==> src/rtl/calc_ctrl_pkg.sv <==
// Shared types and constants for the calculator sequencer.
package calc_ctrl_pkg;

    localparam int DEF_DATA_SIZE   = 32;
    localparam int DEF_ADDR_SIZE   = 10;
    localparam int CYCLES_PER_ELEM = 4;

    typedef enum logic [2:0] {
        ST_IDLE,
        ST_READ_A,
        ST_READ_B,
        ST_ADD,
        ST_WRITE,
        ST_DONE
    } calc_state_e;

endpackage

==> src/rtl/calc_addr_gen.sv <==
// Read/write address counters for one job: load on start, step once per
// element, wrap the write pointer at the configured end address.
module calc_addr_gen #(
    parameter int AddrSize = 10
) (
    input  logic                clk,
    input  logic                reset_n,
    input  logic                load_i,
    input  logic                step_i,
    input  logic [AddrSize-1:0] rd_start_i,
    input  logic [AddrSize-1:0] rd_end_i,
    input  logic [AddrSize-1:0] wr_start_i,
    input  logic [AddrSize-1:0] wr_end_i,
    output logic [AddrSize-1:0] rd_addr_o,
    output logic [AddrSize-1:0] wr_addr_o,
    output logic                last_o
);

    localparam logic [AddrSize-1:0] ONE = 1;

    logic [AddrSize-1:0] rd_addr_q;
    logic [AddrSize-1:0] wr_addr_q;
    logic [AddrSize-1:0] rd_end_q;
    logic [AddrSize-1:0] wr_start_q;
    logic [AddrSize-1:0] wr_end_q;

    assign rd_addr_o = rd_addr_q;
    assign wr_addr_o = wr_addr_q;
    assign last_o    = (rd_addr_q == rd_end_q);

    // Counter registers; the read pointer holds on the last element so a
    // range ending at the top of the address space never wraps.
    always_ff @(posedge clk) begin
        if (!reset_n) begin
            rd_addr_q  <= '0;
            wr_addr_q  <= '0;
            rd_end_q   <= '0;
            wr_start_q <= '0;
            wr_end_q   <= '0;
        end else if (load_i) begin
            rd_addr_q  <= rd_start_i;
            wr_addr_q  <= wr_start_i;
            rd_end_q   <= rd_end_i;
            wr_start_q <= wr_start_i;
            wr_end_q   <= wr_end_i;
        end else if (step_i) begin
            if (!last_o) begin
                rd_addr_q <= rd_addr_q + ONE;
            end
            wr_addr_q <= (wr_addr_q == wr_end_q) ? wr_start_q : wr_addr_q + ONE;
        end
    end

endmodule

==> src/rtl/calc_controller.sv <==
// Sequencer: reads A and B operands per address, adds them and writes the
// zero-extended sum to the selected SRAM. All outputs come from flops that
// are loaded from the current state, so they appear one cycle after it.
module calc_controller
    import calc_ctrl_pkg::*;
#(
    parameter int DataSize = DEF_DATA_SIZE,
    parameter int AddrSize = DEF_ADDR_SIZE
) (
    input  logic                  clk,
    input  logic                  reset_n,
    input  logic                  start,
    input  logic [AddrSize-1:0]   read_start_addr,
    input  logic [AddrSize-1:0]   read_end_addr,
    input  logic [AddrSize-1:0]   write_start_addr,
    input  logic [AddrSize-1:0]   write_end_addr,
    input  logic                  dest_sel,
    input  logic [DataSize*2-1:0] rd_data,
    output logic                  rd_en,
    output logic                  wr_en,
    output logic                  loc_sel,
    output logic [AddrSize-1:0]   curr_rd_addr,
    output logic [AddrSize-1:0]   curr_wr_addr,
    output logic [DataSize*2-1:0] wr_data,
    output logic                  ready,
    output logic                  done,
    output logic                  cfg_err
);

    calc_state_e state_q, state_d;

    logic                  dest_q;
    logic                  err_q;
    logic [DataSize-1:0]   op_a_q;
    logic                  rd_en_q, rd_en_d;
    logic                  wr_en_q, wr_en_d;
    logic                  loc_sel_q, loc_sel_d;
    logic                  done_q, done_d;
    logic                  ready_q, ready_d;
    logic                  cfg_err_q;
    logic [AddrSize-1:0]   curr_rd_addr_q;
    logic [AddrSize-1:0]   curr_wr_addr_q;
    logic [DataSize*2-1:0] wr_data_q;

    logic                  load;
    logic                  step;
    logic                  last;
    logic                  range_bad;
    logic [AddrSize-1:0]   rd_addr;
    logic [AddrSize-1:0]   wr_addr;
    logic [DataSize:0]     sum;
    logic                  unused_rd_hi;

    assign range_bad    = (read_end_addr < read_start_addr);
    assign sum          = {1'b0, op_a_q} + {1'b0, rd_data[DataSize-1:0]};
    assign unused_rd_hi = ^rd_data[DataSize*2-1:DataSize];

    calc_addr_gen #(
        .AddrSize (AddrSize)
    ) u_addr_gen (
        .clk        (clk),
        .reset_n    (reset_n),
        .load_i     (load),
        .step_i     (step),
        .rd_start_i (read_start_addr),
        .rd_end_i   (read_end_addr),
        .wr_start_i (write_start_addr),
        .wr_end_i   (write_end_addr),
        .rd_addr_o  (rd_addr),
        .wr_addr_o  (wr_addr),
        .last_o     (last)
    );

    // Next-state and output decode for the element sequence.
    always_comb begin
        state_d   = state_q;
        load      = 1'b0;
        step      = 1'b0;
        rd_en_d   = 1'b0;
        wr_en_d   = 1'b0;
        loc_sel_d = 1'b0;
        done_d    = 1'b0;
        ready_d   = 1'b0;
        case (state_q)
            ST_IDLE: begin
                ready_d = 1'b1;
                if (start) begin
                    if (range_bad) begin
                        state_d = ST_DONE;
                    end else begin
                        load    = 1'b1;
                        state_d = ST_READ_A;
                    end
                end
            end
            ST_READ_A: begin
                rd_en_d = 1'b1;
                state_d = ST_READ_B;
            end
            ST_READ_B: begin
                rd_en_d   = 1'b1;
                loc_sel_d = 1'b1;
                state_d   = ST_ADD;
            end
            ST_ADD: begin
                state_d = ST_WRITE;
            end
            ST_WRITE: begin
                wr_en_d   = 1'b1;
                loc_sel_d = dest_q;
                step      = 1'b1;
                state_d   = last ? ST_DONE : ST_READ_A;
            end
            ST_DONE: begin
                done_d  = 1'b1;
                state_d = ST_IDLE;
            end
            default: begin
                state_d = ST_IDLE;
            end
        endcase
    end

    // State, job configuration, operand capture and registered outputs.
    // Because the read enable is itself registered, operand A is on rd_data
    // while in ADD and operand B while in WRITE.
    always_ff @(posedge clk) begin
        if (!reset_n) begin
            state_q        <= ST_IDLE;
            dest_q         <= 1'b0;
            err_q          <= 1'b0;
            op_a_q         <= '0;
            rd_en_q        <= 1'b0;
            wr_en_q        <= 1'b0;
            loc_sel_q      <= 1'b0;
            done_q         <= 1'b0;
            ready_q        <= 1'b1;
            cfg_err_q      <= 1'b0;
            curr_rd_addr_q <= '0;
            curr_wr_addr_q <= '0;
            wr_data_q      <= '0;
        end else begin
            state_q        <= state_d;
            rd_en_q        <= rd_en_d;
            wr_en_q        <= wr_en_d;
            loc_sel_q      <= loc_sel_d;
            done_q         <= done_d;
            ready_q        <= ready_d;
            cfg_err_q      <= err_q;
            curr_rd_addr_q <= rd_addr;
            curr_wr_addr_q <= wr_addr;
            if (state_q == ST_IDLE && start) begin
                err_q <= range_bad;
                if (!range_bad) begin
                    dest_q <= dest_sel;
                end
            end
            if (state_q == ST_ADD) begin
                op_a_q <= rd_data[DataSize-1:0];
            end
            if (state_q == ST_WRITE) begin
                wr_data_q <= {{(DataSize-1){1'b0}}, sum};
            end
        end
    end

    assign rd_en        = rd_en_q;
    assign wr_en        = wr_en_q;
    assign loc_sel      = loc_sel_q;
    assign done         = done_q;
    assign ready        = ready_q;
    assign cfg_err      = cfg_err_q;
    assign curr_rd_addr = curr_rd_addr_q;
    assign curr_wr_addr = curr_wr_addr_q;
    assign wr_data      = wr_data_q;

endmodule
==> config.mk <==
export PLATFORM = ihp-sg13g2
export DESIGN_NAME = calc_controller
export DESIGN_NICKNAME = d
export VERILOG_FILES = /design/src/rtl/calc_ctrl_pkg.sv /design/src/rtl/calc_addr_gen.sv /design/src/rtl/calc_controller.sv
export SDC_FILE = /design/constraint.sdc
export NUM_CORES = 1
export LEC_CHECK = 0
export BUFFER_PORTS_ARGS = -buffer_cell sg13g2_buf_2
export CORE_ASPECT_RATIO = 0.6
export CORE_MARGIN = 24
export CORE_UTILIZATION = 61
export DETAILED_ROUTE_END_ITERATION = 6
export GPL_ROUTABILITY_DRIVEN = 1
export HOLD_SLACK_MARGIN = 0.03
export PLACE_DENSITY = 0.89
export SLEW_MARGIN = 20
export SYNTH_ARGS = -nofsm -noshare
export SYNTH_HDL_FRONTEND = slang
export SYNTH_SLANG_ARGS = --single-unit
==> constraint.sdc <==
create_clock -name clk -period 3 [get_ports clk]
set_input_delay 0.15 -clock clk [delete_from_list [all_inputs] [get_ports clk]]
set_output_delay 0.15 -clock clk [all_outputs]
set_load 0.05 [all_outputs]
; ---- Word-level counts from Yosys, hierarchy flattened
; Index checks and enable logic that the tools add are counted.
[classes]
addsub = 3
n_mux = 18
bitwise = 1
eq_ne = 9
div = 0
multipliers = 0
order_cmp = 1
n_reduce_logical = 6
shifts = 0
[op_table]
columns = operator, n
row1 = two-way mux 10 bit, 6
row2 = adder 32 x 32 -> 33 bit, 1
row3 = adder 10 x 1 -> 10 bit (second input constant), 2
row4 = == test 10 bit, 2
row5 = one-hot mux 3 bit (5 select lines), 1
row6 = less-than comparator 10 bit, 1
row7 = two-way mux 3 bit, 3
row8 = two-way mux 1 bit, 7
row9 = == test 3 x 2 -> 1 bit (second input constant), 2
row10 = == test 3 bit (second input constant), 2
row11 = inequality test 2 bit (second input constant), 2
row12 = AND reduction 2 bit, 2
row13 = == test 3 x 1 -> 1 bit (second input constant), 1
row14 = zero test 3 bit, 1
row15 = one-hot mux 1 bit (2 select lines), 1
row16 = nonzero test 2 bit, 1
row17 = OR reduction 2 bit, 1
row18 = logical AND 1 bit, 1
row19 = inverter 1 bit, 1
[totals]
mem_bits_rw = 0
latchBits = 0
word_cells = 56
input_bits = 108
rom_bits = 0
out_inout_bits = 90
register_bits = 146
memories = 0

; ---- Depth between registers and ports, before layout
; Gate-level depths: netlist (run 1).
[logic_depth]
depth_word = 6
mapped_depth = 12
ltp_nobuf = 10

; ---- Hierarchy
; Synthesis (run 1) repeated with hierarchy kept, for this count alone.
[unflattened]
cells_unflattened = 1100
hier_area_um2 = 16125.6
[modules_own_cells]
columns = mod, seq_area_each_um2, area_each_um2, n_inst, cells_each
row1 = calc_controller, 4702.9, 10845.9, 1, 753
row2 = calc_addr_gen, 2449.4, 5279.7, 1, 347

; ---- Worst setup path after synthesis (run 1)
; OpenSTA, ideal clock, no wires.
[synth_timing]
path_kind = register to register
start = register op_a_q[18]
end = register wr_data_q[26] (netlist: wr_data[26])
slack_ns = 1.355
synth_period_minus_slack_ns = 1.645
stages_incl_launch_ff = 13
path_buffers = 2
t_arrival_ns = 1.528
t_required_ns = 2.883
path_cell_list = dfrbpq_1 -> buf_8 -> xnor2_1 -> nor3_2 -> nand4_1 -> nor4_2 -> a221oi_1 -> buf_4 -> a21oi_2 -> a21oi_1 -> or4_1 -> nand3_1 -> and2_1
[synth_between]
elab_chain_len = 1
[synth_rtl]
columns = element, line_no
row1 = "start, declared", calc_controller.sv:34  ; logic [DataSize-1:0] op_a_q;
row2 = "start signal, assigned", calc_controller.sv:159  ; op_a_q <= rd_data[DataSize-1:0];
row3 = adder 32 x 32 -> 33 bit, calc_controller.sv:55  ; assign sum = {1'b0, op_a_q} + {1'b0, rd_data[DataSize-1:0]};
row4 = "end signal, assigned", calc_controller.sv:162  ; wr_data_q <= {{(DataSize-1){1'b0}}, sum};
row5 = "end, declared", calc_controller.sv:43  ; logic [DataSize*2-1:0] wr_data_q;
; No other way between the ends.
; A chain may end at the register's enable or synchronous reset.

; ---- Worst setup path in the final report (run 1)
[layout_timing]
start = input read_end_addr[5]
end = register u_addr_gen.wr_start_q[2]
[layout_between]
elab_chain_len = 4
[layout_rtl]
columns = element, line_no
row1 = "start, declared", calc_controller.sv:14  ; input logic [AddrSize-1:0] read_end_addr,
row2 = less-than comparator 10 bit, calc_controller.sv:54  ; assign range_bad = (read_end_addr < read_start_addr);
row3 = two-way mux 1 bit, calc_controller.sv:88  ; if (range_bad) begin
row4 = two-way mux 1 bit, calc_controller.sv:87  ; if (start) begin
row5 = two-way mux 1 bit, calc_controller.sv:84  ; case (state_q)
row6 = "end signal, assigned", calc_addr_gen.sv:44  ; wr_start_q <= wr_start_i;
row7 = "end, declared", calc_addr_gen.sv:24  ; logic [AddrSize-1:0] wr_start_q;
; No other way between the ends.

==> metrics.md, run 1 <==
| Metric | Value |
|---|---|
| Core Util, Final | 80.5% |
| DRC viols | 0 |
| Slowest Stage Delay on Critical Path | 0.37 ns |
| Num tapcells | 0 |
| Sw Share | 22.1% |
| CTS Buf Count | 49 |
| WL Metal2 | 18.9 mm |
| Metal4 wire length | 2.07 mm |
| Initial Utilization | 63.1% |
| Largest net degree at the start of global routing | 17 |
| Status | finished, violations left |
| Post-Syn Area | 15,900 sq um |
| Number of port buffers | 134 |
| Crit path DAT | 2.62 ns |
| Highest clock rate | 0.422 GHz |
| Yosys Warn Count | 1 |
| Via count | 8,374 |
| Wire length of the first global-routing pass | 58.2 mm |
| P_sw | 1.34 mW |
| Vias in the first global route | 8,421 |
| DRT iter0 DRCs | 591 |
| Share of post-route cells with drive strength above 1 | 13.5% |
| Slowest-stage cell, CP | dlygate4sd3_1 |
| Reg2reg start | op_a_q[0] |
| Placed Cells | 1,332 |
| Syn Inst Count | 1,083 |
| CTS tree | built |
| Peak supply drop | 5.17 mV |
| Max-fanout violation count | 1 |
| Worst-Margin Slew | 0.565 ns |
| Post-CTS Setup Repair Bufs | 0 |
| Sequential share of the synthesized area | 45.0% |
| Clock transition at path regs | 0.03 ns |
| Nets | 1,551 |
| Drt first pass iters | 5 |
| Die Y | 173 microns |
| Fin Clk Skew | 0.0109 ns |
| DR WL Metal3 | 16.3 mm |
| Ant diodes | 0 |
| Gr ovfl total | 0 |
| Compound-Gate Fraction of Synth Area | 14.3% |
| Avg Vias per Cell | 5.76 |
| Worst-path fanout max | 8 |
| Total track usage | 11.1% |
| Clock power frac | 38.0% |
| Root buffer cell | buf_8 |
| Tmin final | 2.37 ns |
| Required time of the critical path | 3.25 ns |
| IO Count | 198 |
| Clock sinks | 146 |
| Internal power | 4.72 mW |
| Crit path to | u_addr_gen.wr_start_q[2] |
| Design area | 20,300 sq um |
| Max-cap violations | 0 |
| Area grow syn2layout | 27.5% |
| Main combinational cell family by area after synthesis | simple AND/OR/NAND/NOR gates |
| Wire per inst | 25.7 microns |
| Crit path kind | primary input to flip-flop |
| Simple-Gate Fraction of Synth Area | 23.6% |
| Path depth of the worst reg2reg path | 10 |
| Relative slew slack | 77.5% |
| RSZ-0062 raised after global routing | no |
| Startpoint Class | primary input |
| Routed WL | 37.4 mm |
| Power Density | 299 nW/um^2 |
| Worst path cell trace | dlygate4sd3_1, buf_2, nand2b_1, nand3_1, a221oi_1, nor3_1, nor4_1, a221oi_1, o21ai_1, buf_1, buf_1, buf_1, nor2_1, a21o_1, and2_1 |
| Critical Path Source | read_end_addr[5] |
| Die width | 256 microns |
| Slew Viols, Final | 0 |
| Non-filler cells, final | 1,455 |
| Area share of xor/xnor cells in the synthesized design | 8.49% |
| LEAKAGE | 458 nW |
| Final Hold Fails | 0 |
| Setup violators final | 0 |
| Routability cong. | 0.524 |
| Post-synthesis sequential element count | 146 |
| Clk Latency, worst-skew pair | 0.37 ns |
| Core Rows | 32 |
| H-tree depth | 5 |
| Setup_tns | 0 ns |
| Final worst-path cycle share | 79.0% |
| Die area | 44,400 sq um |
| Comb pwr share | 14.0% |
| Worst Setup End Kind | flip-flop |
| Register share of total power | 48.0% |
| Critical path's most frequent cell | buf_1 |
| DPL Wire Length | 27.0 mm |
| Post-route ant nets | 0 |
| DP Area | 17,700 sq um |
| Most used DFF post-synth | dfrbpq_1 |
| Mux share of post-synthesis cell area | 0.114% |
| Library cells used by synthesis | 38 |
| Mean Syn Cell Area | 14.7 sq um |
| Worst R2R End | wr_data[24] |
| FF-to-FF setup slack | 0.79 ns |
| Failing checks | max-fanout violations |
| Initial antenna violation count | 0 |
| Floorplan core area | 25,200 sq um |
| CTS Buffer Depth | 3 |
| Min-Delay Path Class | primary input to flip-flop |
logic make-up after synthesis:
kind of cell    Yosys count
other cells               2
compound gates          228
simple gates            452
flops                   146
buf+inv                 161
xor+xnor                 93
mux                       1
sequential cells by signal (all words and copies together) (netlist names), 3 cells and up:
register and cells:
op_a_q 32, u_addr_gen.wr_start_q 10, u_addr_gen.rd_end_q 10, state_q 3, wr_data 33, u_addr_gen.wr_addr_o 10, u_addr_gen.wr_end_q 10, curr_wr_addr 10
u_addr_gen.rd_addr_o 10, curr_rd_addr 10
critical path, delay by kind of cell:
kind            cells  cell delay (ns)
compound gates      4             0.65
buf+inv             5             1.09
simple gates        6             0.71
repair_timing:
item,4_1_cts,5_1_grt
hold endpoints to repair,64,0
setup endpoints to repair,0,0
hold buffers,60,0
resized for setup,0,0
worst min-delay path by stage:
stage,start,end,slack (ns),depth (start not counted)
final,rd_data[23],op_a_q[23],0.04,3
after global placement,err_q,cfg_err,0.27,1
after CTS,rd_data[23],op_a_q[23],0.03,3
after floorplan,dest_sel,dest_q,0.26,2
after detailed placement,err_q,cfg_err,0.27,1
after global routing,rd_data[23],op_a_q[23],0.05,3
final cells by class:
class | count | area, sq um
timing repair buffer | 260 | 2670
sequential | 146 | 7150
inverter | 35 | 191
tie | 177 | 1280
clock buffer | 49 | 1500
clock inverter | 14 | 76.2
multi-input combinational | 774 | 7400
fill | 975 | 4920
cells in the final DEF (no fill, tap or decap), types with 49 or more instances in the layout:
cell and count:
nand2_1 191, dfrbpq_1 146, tiehi 146, buf_2 134
a21oi_1 127, nor2_1 89, buf_1 66, dlygate4sd3_1 60
inv_1 49, nand3_1 49
per-layer routing:
metal	share of wire (%)	up-vias	global-route usage [%]
Metal1	-	4226	-
Metal2	51	3811	27.2
Metal3	43	328	17.6
Metal4	5.5	9	0.598
Metal5	0.26	-	0.0390
power by group through the flow:
stage / Clock [mW] / Sequential [mW] / Combinational, mW
2_1_floorplan: 0 / 2.98 / 0.518
3_3_place_gp: 0 / 2.92 / 0.747
3_5_place_dp: 0 / 2.93 / 0.764
4_1_cts: 2.31 / 2.91 / 0.825
5_1_grt: 2.41 / 2.92 / 0.932
6_report: 2.30 / 2.91 / 0.852
Yosys cell counts (2+ instances only):
cell type,count,area share (%)
or3_1,4,0.32
a22oi_1,16,1.1
nor3_1,19,1.1
nand2b_1,11,0.63
buf_4,11,1.0
or4_1,3,0.27
nand2_1,191,8.7
nor4_1,5,0.34
and2_1,35,2.0
a21o_1,10,0.80
buf_1,94,4.3
nor3_2,2,0.21
xnor2_1,48,4.4
nor2_1,89,4.1
and3_1,4,0.32
dfrbpq_1,146,45
or2_1,3,0.17
buf_2,13,0.74
a21oi_1,127,7.2
a21oi_2,5,0.46
nand3b_1,8,0.64
nor2b_1,15,0.86
nor4_2,2,0.27
or2_2,2,0.14
a221oi_1,22,2.0
nand4_1,6,0.41
xor2_1,45,4.1
o21ai_1,48,2.7
inv_1,35,1.2
nand3_1,49,2.8
buf_8,8,1.2
stage by stage:
step	hold WS, ns	power [mW]	worst slack (ns)
floorplan	0.256	3.50	1.36
global placement	0.268	3.67	0.797
detailed placement	0.270	3.69	0.739
CTS	0.0301	6.04	0.762
global route	0.0460	6.27	0.417
finish	0.0436	6.06	0.631
Power figures use the tool's default switching activity.
==> run 2, diff against run 1 <==
--- a/config.mk
+++ b/config.mk
@@ -5,14 +5,15 @@
 export SDC_FILE = /design/constraint.sdc
 export NUM_CORES = 1
 export LEC_CHECK = 0
+export ABC_AREA = 1
 export BUFFER_PORTS_ARGS = -buffer_cell sg13g2_buf_2
 export CORE_ASPECT_RATIO = 0.6
 export CORE_MARGIN = 24
-export CORE_UTILIZATION = 61
+export CORE_UTILIZATION = 55
 export DETAILED_ROUTE_END_ITERATION = 6
 export GPL_ROUTABILITY_DRIVEN = 1
 export HOLD_SLACK_MARGIN = 0.03
-export PLACE_DENSITY = 0.89
+export PLACE_DENSITY = 0.82
 export SLEW_MARGIN = 20
 export SYNTH_ARGS = -nofsm -noshare
 export SYNTH_HDL_FRONTEND = slang
==> constraint.sdc (replaced) <==
create_clock -name clk -period 2.4 [get_ports clk]
set_input_delay 0.12 -clock clk [delete_from_list [all_inputs] [get_ports clk]]
set_output_delay 0.12 -clock clk [all_outputs]
set_load 0.05 [all_outputs]
==> run 2 against run 1 <==
  * The run still ends with max-fanout violations unresolved
  * Sequential share of layout area grew 0.46 points
  * Via count down 3.7%
  * Critical path depth increased by 17
  * Combinational power grew to 2.8 times the previous value
  * Core utilization fell by 1.9 points
  * Clock skew increased by 0.0012 ns
  * Routed wire length down 9.0%
  * Critical path type is now flip-flop to flip-flop
==> metrics.md, run 2 <==
| Metric | Value |
|---|---|
| CTS Buf Count | 49 |
| Highest clock rate | 0.420 GHz |
| Ant diodes | 0 |
| Power Density | 479 nW/um^2 |
| DRT iter0 DRCs | 498 |
| Worst R2R End | wr_data[28] |
| Slowest-stage cell, CP | dfrbpq_2 |
| DPL Wire Length | 24.4 mm |
| Num tapcells | 0 |
| Crit path kind | flip-flop to flip-flop |
| Vias in the first global route | 7,965 |
| Routed WL | 34.0 mm |
| Post-synthesis sequential element count | 146 |
| Most frequent cell after synthesis | a21oi_1 |
| Most common cell after layout, fill and taps aside | inv_1 |
| FF-to-FF setup slack | 0.02 ns |
| Setup violators final | 0 |
| Crit path DAT | 2.61 ns |
| Max-cap violations | 0 |
| Synth top area share | 48.7% |
| Dpl ws | 0.0278 ns |
| Die area | 45,200 sq um |
| Area grow syn2layout | 36.3% |
| Clk Latency, worst-skew pair | 0.37 ns |
| Max Used Layer | Metal4 |
| Max-fanout violation count | 1 |
| Core Rows | 32 |
| Startpoint Class | flip-flop |
| Crit path to | wr_data[28] |
| Final Hold Fails | 0 |
| Min-Delay Path Class | primary input to flip-flop |
| Drt first pass iters | 5 |
| CTS Buffer Depth | 3 |
| HP Start | start |
| Final worst-path cycle share | 99.2% |
| Fin Clk Skew | 0.0121 ns |
| Cell taking the most area after synthesis | dfrbpq_1 |
| Gr ovfl total | 0 |
| LEAKAGE | 494 nW |
| Metal4 wire length | 1.40 mm |
| Highest-count cells in the layout ignoring fill and taps | 158 x inv_1, 155 x a21oi_1, 146 x nand2_1, 146 x tiehi, 145 x dfrbpq_1 |
| Worst setup slack after layout | 0.0190 ns |
| Critical Path Source | op_a_q[1] |
| Sequential share of the synthesized area | 48.7% |
| Top post-synthesis cells by count | 155 x a21oi_1, 147 x nand2_1, 146 x dfrbpq_1 |
| Slowest Stage Delay on Critical Path | 0.19 ns |
| Relative slew slack | 84.2% |
| Number of port buffers | 134 |
| Path depth of the worst reg2reg path | 32 |
| Status | finished, violations left |
| Most used DFF post-synth | dfrbpq_1 |
| IO Count | 198 |
| Die width | 259 microns |
| Avg Vias per Cell | 5.40 |
| Failing checks | max-fanout violations |
| Tmin final | 2.38 ns |
| Yosys Warn Count | 1 |
| Floorplan core area | 25,500 sq um |
| Number of flip-flops in the largest register | 33 |
| Setup_tns | 0 ns |
| Post-route ant nets | 0 |
| Library cells used by synthesis | 24 |
| RSZ-0062 raised after global routing | yes |
| Slew Viols, Final | 0 |
| Initial antenna violation count | 0 |
| Wire length of the first global-routing pass | 52.3 mm |
| Wire per inst | 22.8 microns |
| Critical path's most frequent cell | nand2_2 |
| Via count | 8,068 |
| Worst Setup End Kind | flip-flop |
| Worst-Margin Slew | 0.395 ns |
| H-tree depth | 5 |
| WL Metal2 | 18.6 mm |
| Nets | 1,590 |
| Share of post-route cells with drive strength above 1 | 15.7% |
| Total track usage | 9.72% |
| Post-Syn Area | 14,700 sq um |
| DRC viols | 0 |
| Required time of the critical path | 2.63 ns |
| Clock transition at path regs | 0.03 ns |
| Initial Utilization | 57.6% |
| Largest net degree at the start of global routing | 17 |
| Syn Inst Count | 1,042 |
| Peak supply drop | 37.1 mV |
| Reg2reg start | op_a_q[1] |
| Worst-path fanout max | 3 |
| Clock sinks | 146 |
| CTS tree | built |
| Largest cells by area after synthesis | dfrbpq_1 49%, a21oi_1 9.6%, nand2_1 7.3% |
| Mean Syn Cell Area | 14.1 sq um |
| DR WL Metal3 | 14.0 mm |
| Routability cong. | 0.489 |
| Die Y | 175 microns |
| Root buffer cell | buf_8 |
run 2: routing by layer:
layer	GRT usage, %	up-vias
Metal1	-	4130
Metal2	25.4	3669
Metal3	14.5	269
Metal4	0.0285	0
Metal5	0	-
run 2: repair_timing:
| action | in CTS | in global routing |
|---|---|---|
| setup endpoints to repair | 2 | 5 |
| resized for setup | 0 | 2 |
| pin swaps | 1 | 3 |
| hold buffers | 75 | 0 |
| hold endpoints to repair | 85 | 0 |
| setup buffers | 1 | 24 |
run 2: worst min-delay path by stage:
stage / end / slack (ns) / cells past startpoint
floorplan: op_a_q[29] / 0.22 / 2
global placement: cfg_err / 0.26 / 2
detailed placement: cfg_err / 0.27 / 2
CTS: state_q[0] / 0.05 / 5
global route: state_q[0] / 0.06 / 5
finish: state_q[0] / 0.05 / 5
run 2: stage by stage:
step / hold WS, ns / util, % / power (mW) / area, sq um / std cells
finish: 0.0533 / 78.5 / 9.58 / 20000 / 1494
global route: 0.0559 / 78.5 / 9.99 / 20000 / 1494
CTS: 0.0528 / 77.9 / 9.51 / 19800 / 1471
detailed placement: 0.268 / 66.8 / 6.52 / 17000 / 1332
global placement: 0.257 / 66.8 / 6.44 / 17000 / 1332
floorplan: 0.219 / - / 5.89 / 16000 / 1217
run 2: layout make-up:
| type | instances | area [sq um] |
|---|---|---|
| flip-flops and latches | 146 | 7150 |
| multi-input cells | 667 | 6130 |
| fillers | 1064 | 5470 |
| repair buffers | 297 | 3080 |
| clock buffers | 49 | 1500 |
| tie cells | 177 | 1280 |
| inverters | 144 | 784 |
| clock inverters | 14 | 76.2 |
run 2: cell families (layout without fill, tap and decap cells):
group,after synthesis,after routing,share of synthesized area (%)
xor gates and xnor gates,53,53,5.24
and+or+nand+nor,323,323,18.2
AOI/OAI and AO/OA,291,291,18.4
other,2,177,0.0989
buffers and inverters,227,504,9.44
DFF,146,146,48.7
run 2: report_power, final:
part | switching, mW | internal (mW) | total [mW]
Clock | 0.900 | 1.99 | 2.89
Combinational | 1.54 | 0.822 | 2.36
Sequential | 0.261 | 4.07 | 4.33
Total | 2.70 | 6.88 | 9.58
run 2: critical path, delay by kind of cell (launching register included):
| kind | cells | cell delay [ns] |
|---|---|---|
| DFF | 1 | 0.19 |
| AOI/OAI and AO/OA | 1 | 0.08 |
| buffers and inverters | 1 | 0.07 |
| xor gates and xnor gates | 2 | 0.26 |
| and+or+nand+nor | 28 | 1.66 |
==> run 3, diff against run 2 <==
--- a/config.mk
+++ b/config.mk
@@ -13,7 +13,7 @@
 export DETAILED_ROUTE_END_ITERATION = 6
 export GPL_ROUTABILITY_DRIVEN = 1
 export HOLD_SLACK_MARGIN = 0.03
-export PLACE_DENSITY = 0.82
+export PLACE_DENSITY = 0.91
 export SLEW_MARGIN = 20
 export SYNTH_ARGS = -nofsm -noshare
 export SYNTH_HDL_FRONTEND = slang
==> run 3 against run 2 <==
  * Fmax down 1.6%
  * Clock-buffer cell count unchanged
  * Clock power about the same
  * Sequential power about the same
  * Cell area down 0.17%
  * Final cell count down 0.20%
  * The run ends with max-fanout violations, negative setup slack unresolved
  * First-iteration DRC count up 25%
  * Register-to-register slack worse by 0.04 ns
  * Die area unchanged
  * Setup slack worse by 0.038 ns
  * Global-route usage up 0.57 points
  * Largest power group unchanged
==> metrics.md, run 3 (synthesis gave the netlist of run 2 again) <==
| Metric | Value |
|---|---|
| Status | finished, violations left |
| Failing checks | max-fanout violations, negative setup slack |
| Non-filler cells, final | 1,491 |
| IO Count | 198 |
| Highest clock rate | 0.413 GHz |
| Required time of the critical path | 2.64 ns |
| Clock sinks | 146 |
| Slowest-stage cell, CP | dfrbpq_2 |
| Routed WL | 35.4 mm |
| WHS Endpoint | u_addr_gen.rd_addr_o[0] |
| Clock transition at path regs | 0.03 ns |
| Final Hold Fails | 0 |
| Wire per inst | 23.8 microns |
| Design area | 20,000 sq um |
| Initial antenna violation count | 0 |
| Via count | 8,219 |
| CTS Buf Count | 49 |
| Power Density | 480 nW/um^2 |
| Root buffer cell | buf_8 |
| Metal4 wire length | 2.50 mm |
| Routability cong. | 0.483 |
| Crit path kind | flip-flop to flip-flop |
| Core Rows | 32 |
| Crit path DAT | 2.66 ns |
| Initial Utilization | 57.6% |
| Final worst-path cycle share | 101% |
| Vias in the first global route | 8,067 |
| Max-fanout violation count | 1 |
| Reg2reg start | op_a_q[1] |
| Relative slew slack | 86.2% |
| Worst-Margin Slew | 0.347 ns |
| Placed Cells | 1,334 |
| Area occupied by registers | 7150 sq um |
| Setup_tns | -0.0189 ns |
| Max Used Layer | Metal5 |
| Highest-count cells in the layout ignoring fill and taps | 158 x inv_1, 155 x a21oi_1, 146 x nand2_1, 146 x tiehi, 145 x dfrbpq_1 |
| Largest net degree at the start of global routing | 17 |
| Post-route ant nets | 0 |
| DP Area | 17,000 sq um |
| Multi-input combinational cell area | 6130 sq um |
| Gr ovfl total | 0 |
| Clk Latency, worst-skew pair | 0.37 ns |
| Startpoint Class | flip-flop |
| CTS Buffer Depth | 3 |
| Slowest Stage Delay on Critical Path | 0.19 ns |
| Dpl ws | -0.0120 ns |
| WL Metal2 | 19.4 mm |
| H-tree depth | 5 |
| DPL Wire Length | 24.7 mm |
| Tmin final | 2.42 ns |
| Setup violators final | 1 |
| Die width | 259 microns |
| Number of port buffers | 134 |
| Worst R2R End | wr_data[31] |
| Slew Viols, Final | 0 |
| Max-cap violations | 0 |
| Fillers | 1,013 |
| Die area | 45,200 sq um |
| Most common cell after layout, fill and taps aside | inv_1 |
| CTS tree | built |
| Wire length of the first global-routing pass | 54.7 mm |
| DRC viols | 0 |
| FF-to-FF setup slack | -0.02 ns |
| Avg Vias per Cell | 5.51 |
| Hold path cells | 5 |
| Die Y | 175 microns |
| DRT iter0 DRCs | 622 |
| Worst setup slack after layout | -0.0189 ns |
| Min-Delay Path Class | primary input to flip-flop |
| Number of flip-flops in the largest register | 33 |
| Path depth of the worst reg2reg path | 34 |
| Worst-path fanout max | 3 |
| Share of post-route cells with drive strength above 1 | 15.6% |
| Drt first pass iters | 5 |
| LEAKAGE | 506 nW |
| Critical path's most frequent cell | nand2_2 |
| Peak supply drop | 9.42 mV |
| Fin Clk Skew | 0.00837 ns |
| RSZ-0062 raised after global routing | yes |
| Floorplan core area | 25,500 sq um |
| Power Total | 9.60 mW |
| HP Start | read_start_addr[0] |
| Worst Setup End Kind | flip-flop |
| Total track usage | 10.3% |
| Nets | 1,587 |
| Ant diodes | 0 |
| Area grow syn2layout | 36.1% |
| DR WL Metal3 | 13.5 mm |
| Num tapcells | 0 |
## run 3: worst max-delay path by stage
stage,startpoint,end,slack (ns),cells past startpoint
after floorplan,op_a_q[1],wr_data[30],0.31,33
after global placement,op_a_q[1],wr_data[30],0.11,33
after detailed placement,op_a_q[1],wr_data[30],-0.01,33
after CTS,op_a_q[1],wr_data[30],0.008,33
after global routing,op_a_q[1],wr_data[31],-0.20,34
final,op_a_q[1],wr_data[31],-0.02,34
## run 3: power by group
group          internal [mW]  total, mW  switching (mW)
Combinational          0.811       2.36            1.55
Sequential              4.07       4.34           0.270
Clock                   1.99       2.90           0.909
## run 3: layout make-up
| cell class | count | share of cell area, % |
|---|---|---|
| repair buffers | 294 | 15.3 |
| clock buffers | 49 | 7.53 |
| flip-flops and latches | 146 | 35.8 |
| tie cells | 177 | 6.43 |
| multi-input cells | 667 | 30.7 |
| inverters | 144 | 3.92 |
| clock inverters | 14 | 0.381 |
## run 3: timing repair
action | in CTS | in global routing
setup buffers | 2 | 19
resized for setup | 0 | 2
endpoints found under the setup margin | 3 | 6
hold buffers | 74 | 0
endpoints found under the hold margin | 86 | 0
pin swaps | 1 | 4
## run 3: through the flow
step	hold WS [ns]	util [%]
floorplan	0.219	-
global placement	0.257	66.9
detailed placement	0.263	66.9
CTS	0.0396	77.9
global route	0.0525	78.4
finish	0.0569	78.4
## run 3: layer usage
| metal | GRT usage [%] | vias to the layer above |
|---|---|---|
| Metal1 | - | 4127 |
| Metal3 | 14.1 | 400 |
| Metal4 | 0.789 | 4 |
| Metal5 | 0 | - |
| Metal2 | 27.6 | 3688 |
## run 3: worst max-delay path, delay by kind of cell (launching register included)
family                    cells  cell delay [ns]
xor gates and xnor gates      1             0.15
DFF                           1             0.19
and+or+nand+nor              32             1.93
AOI/OAI and AO/OA             1             0.05
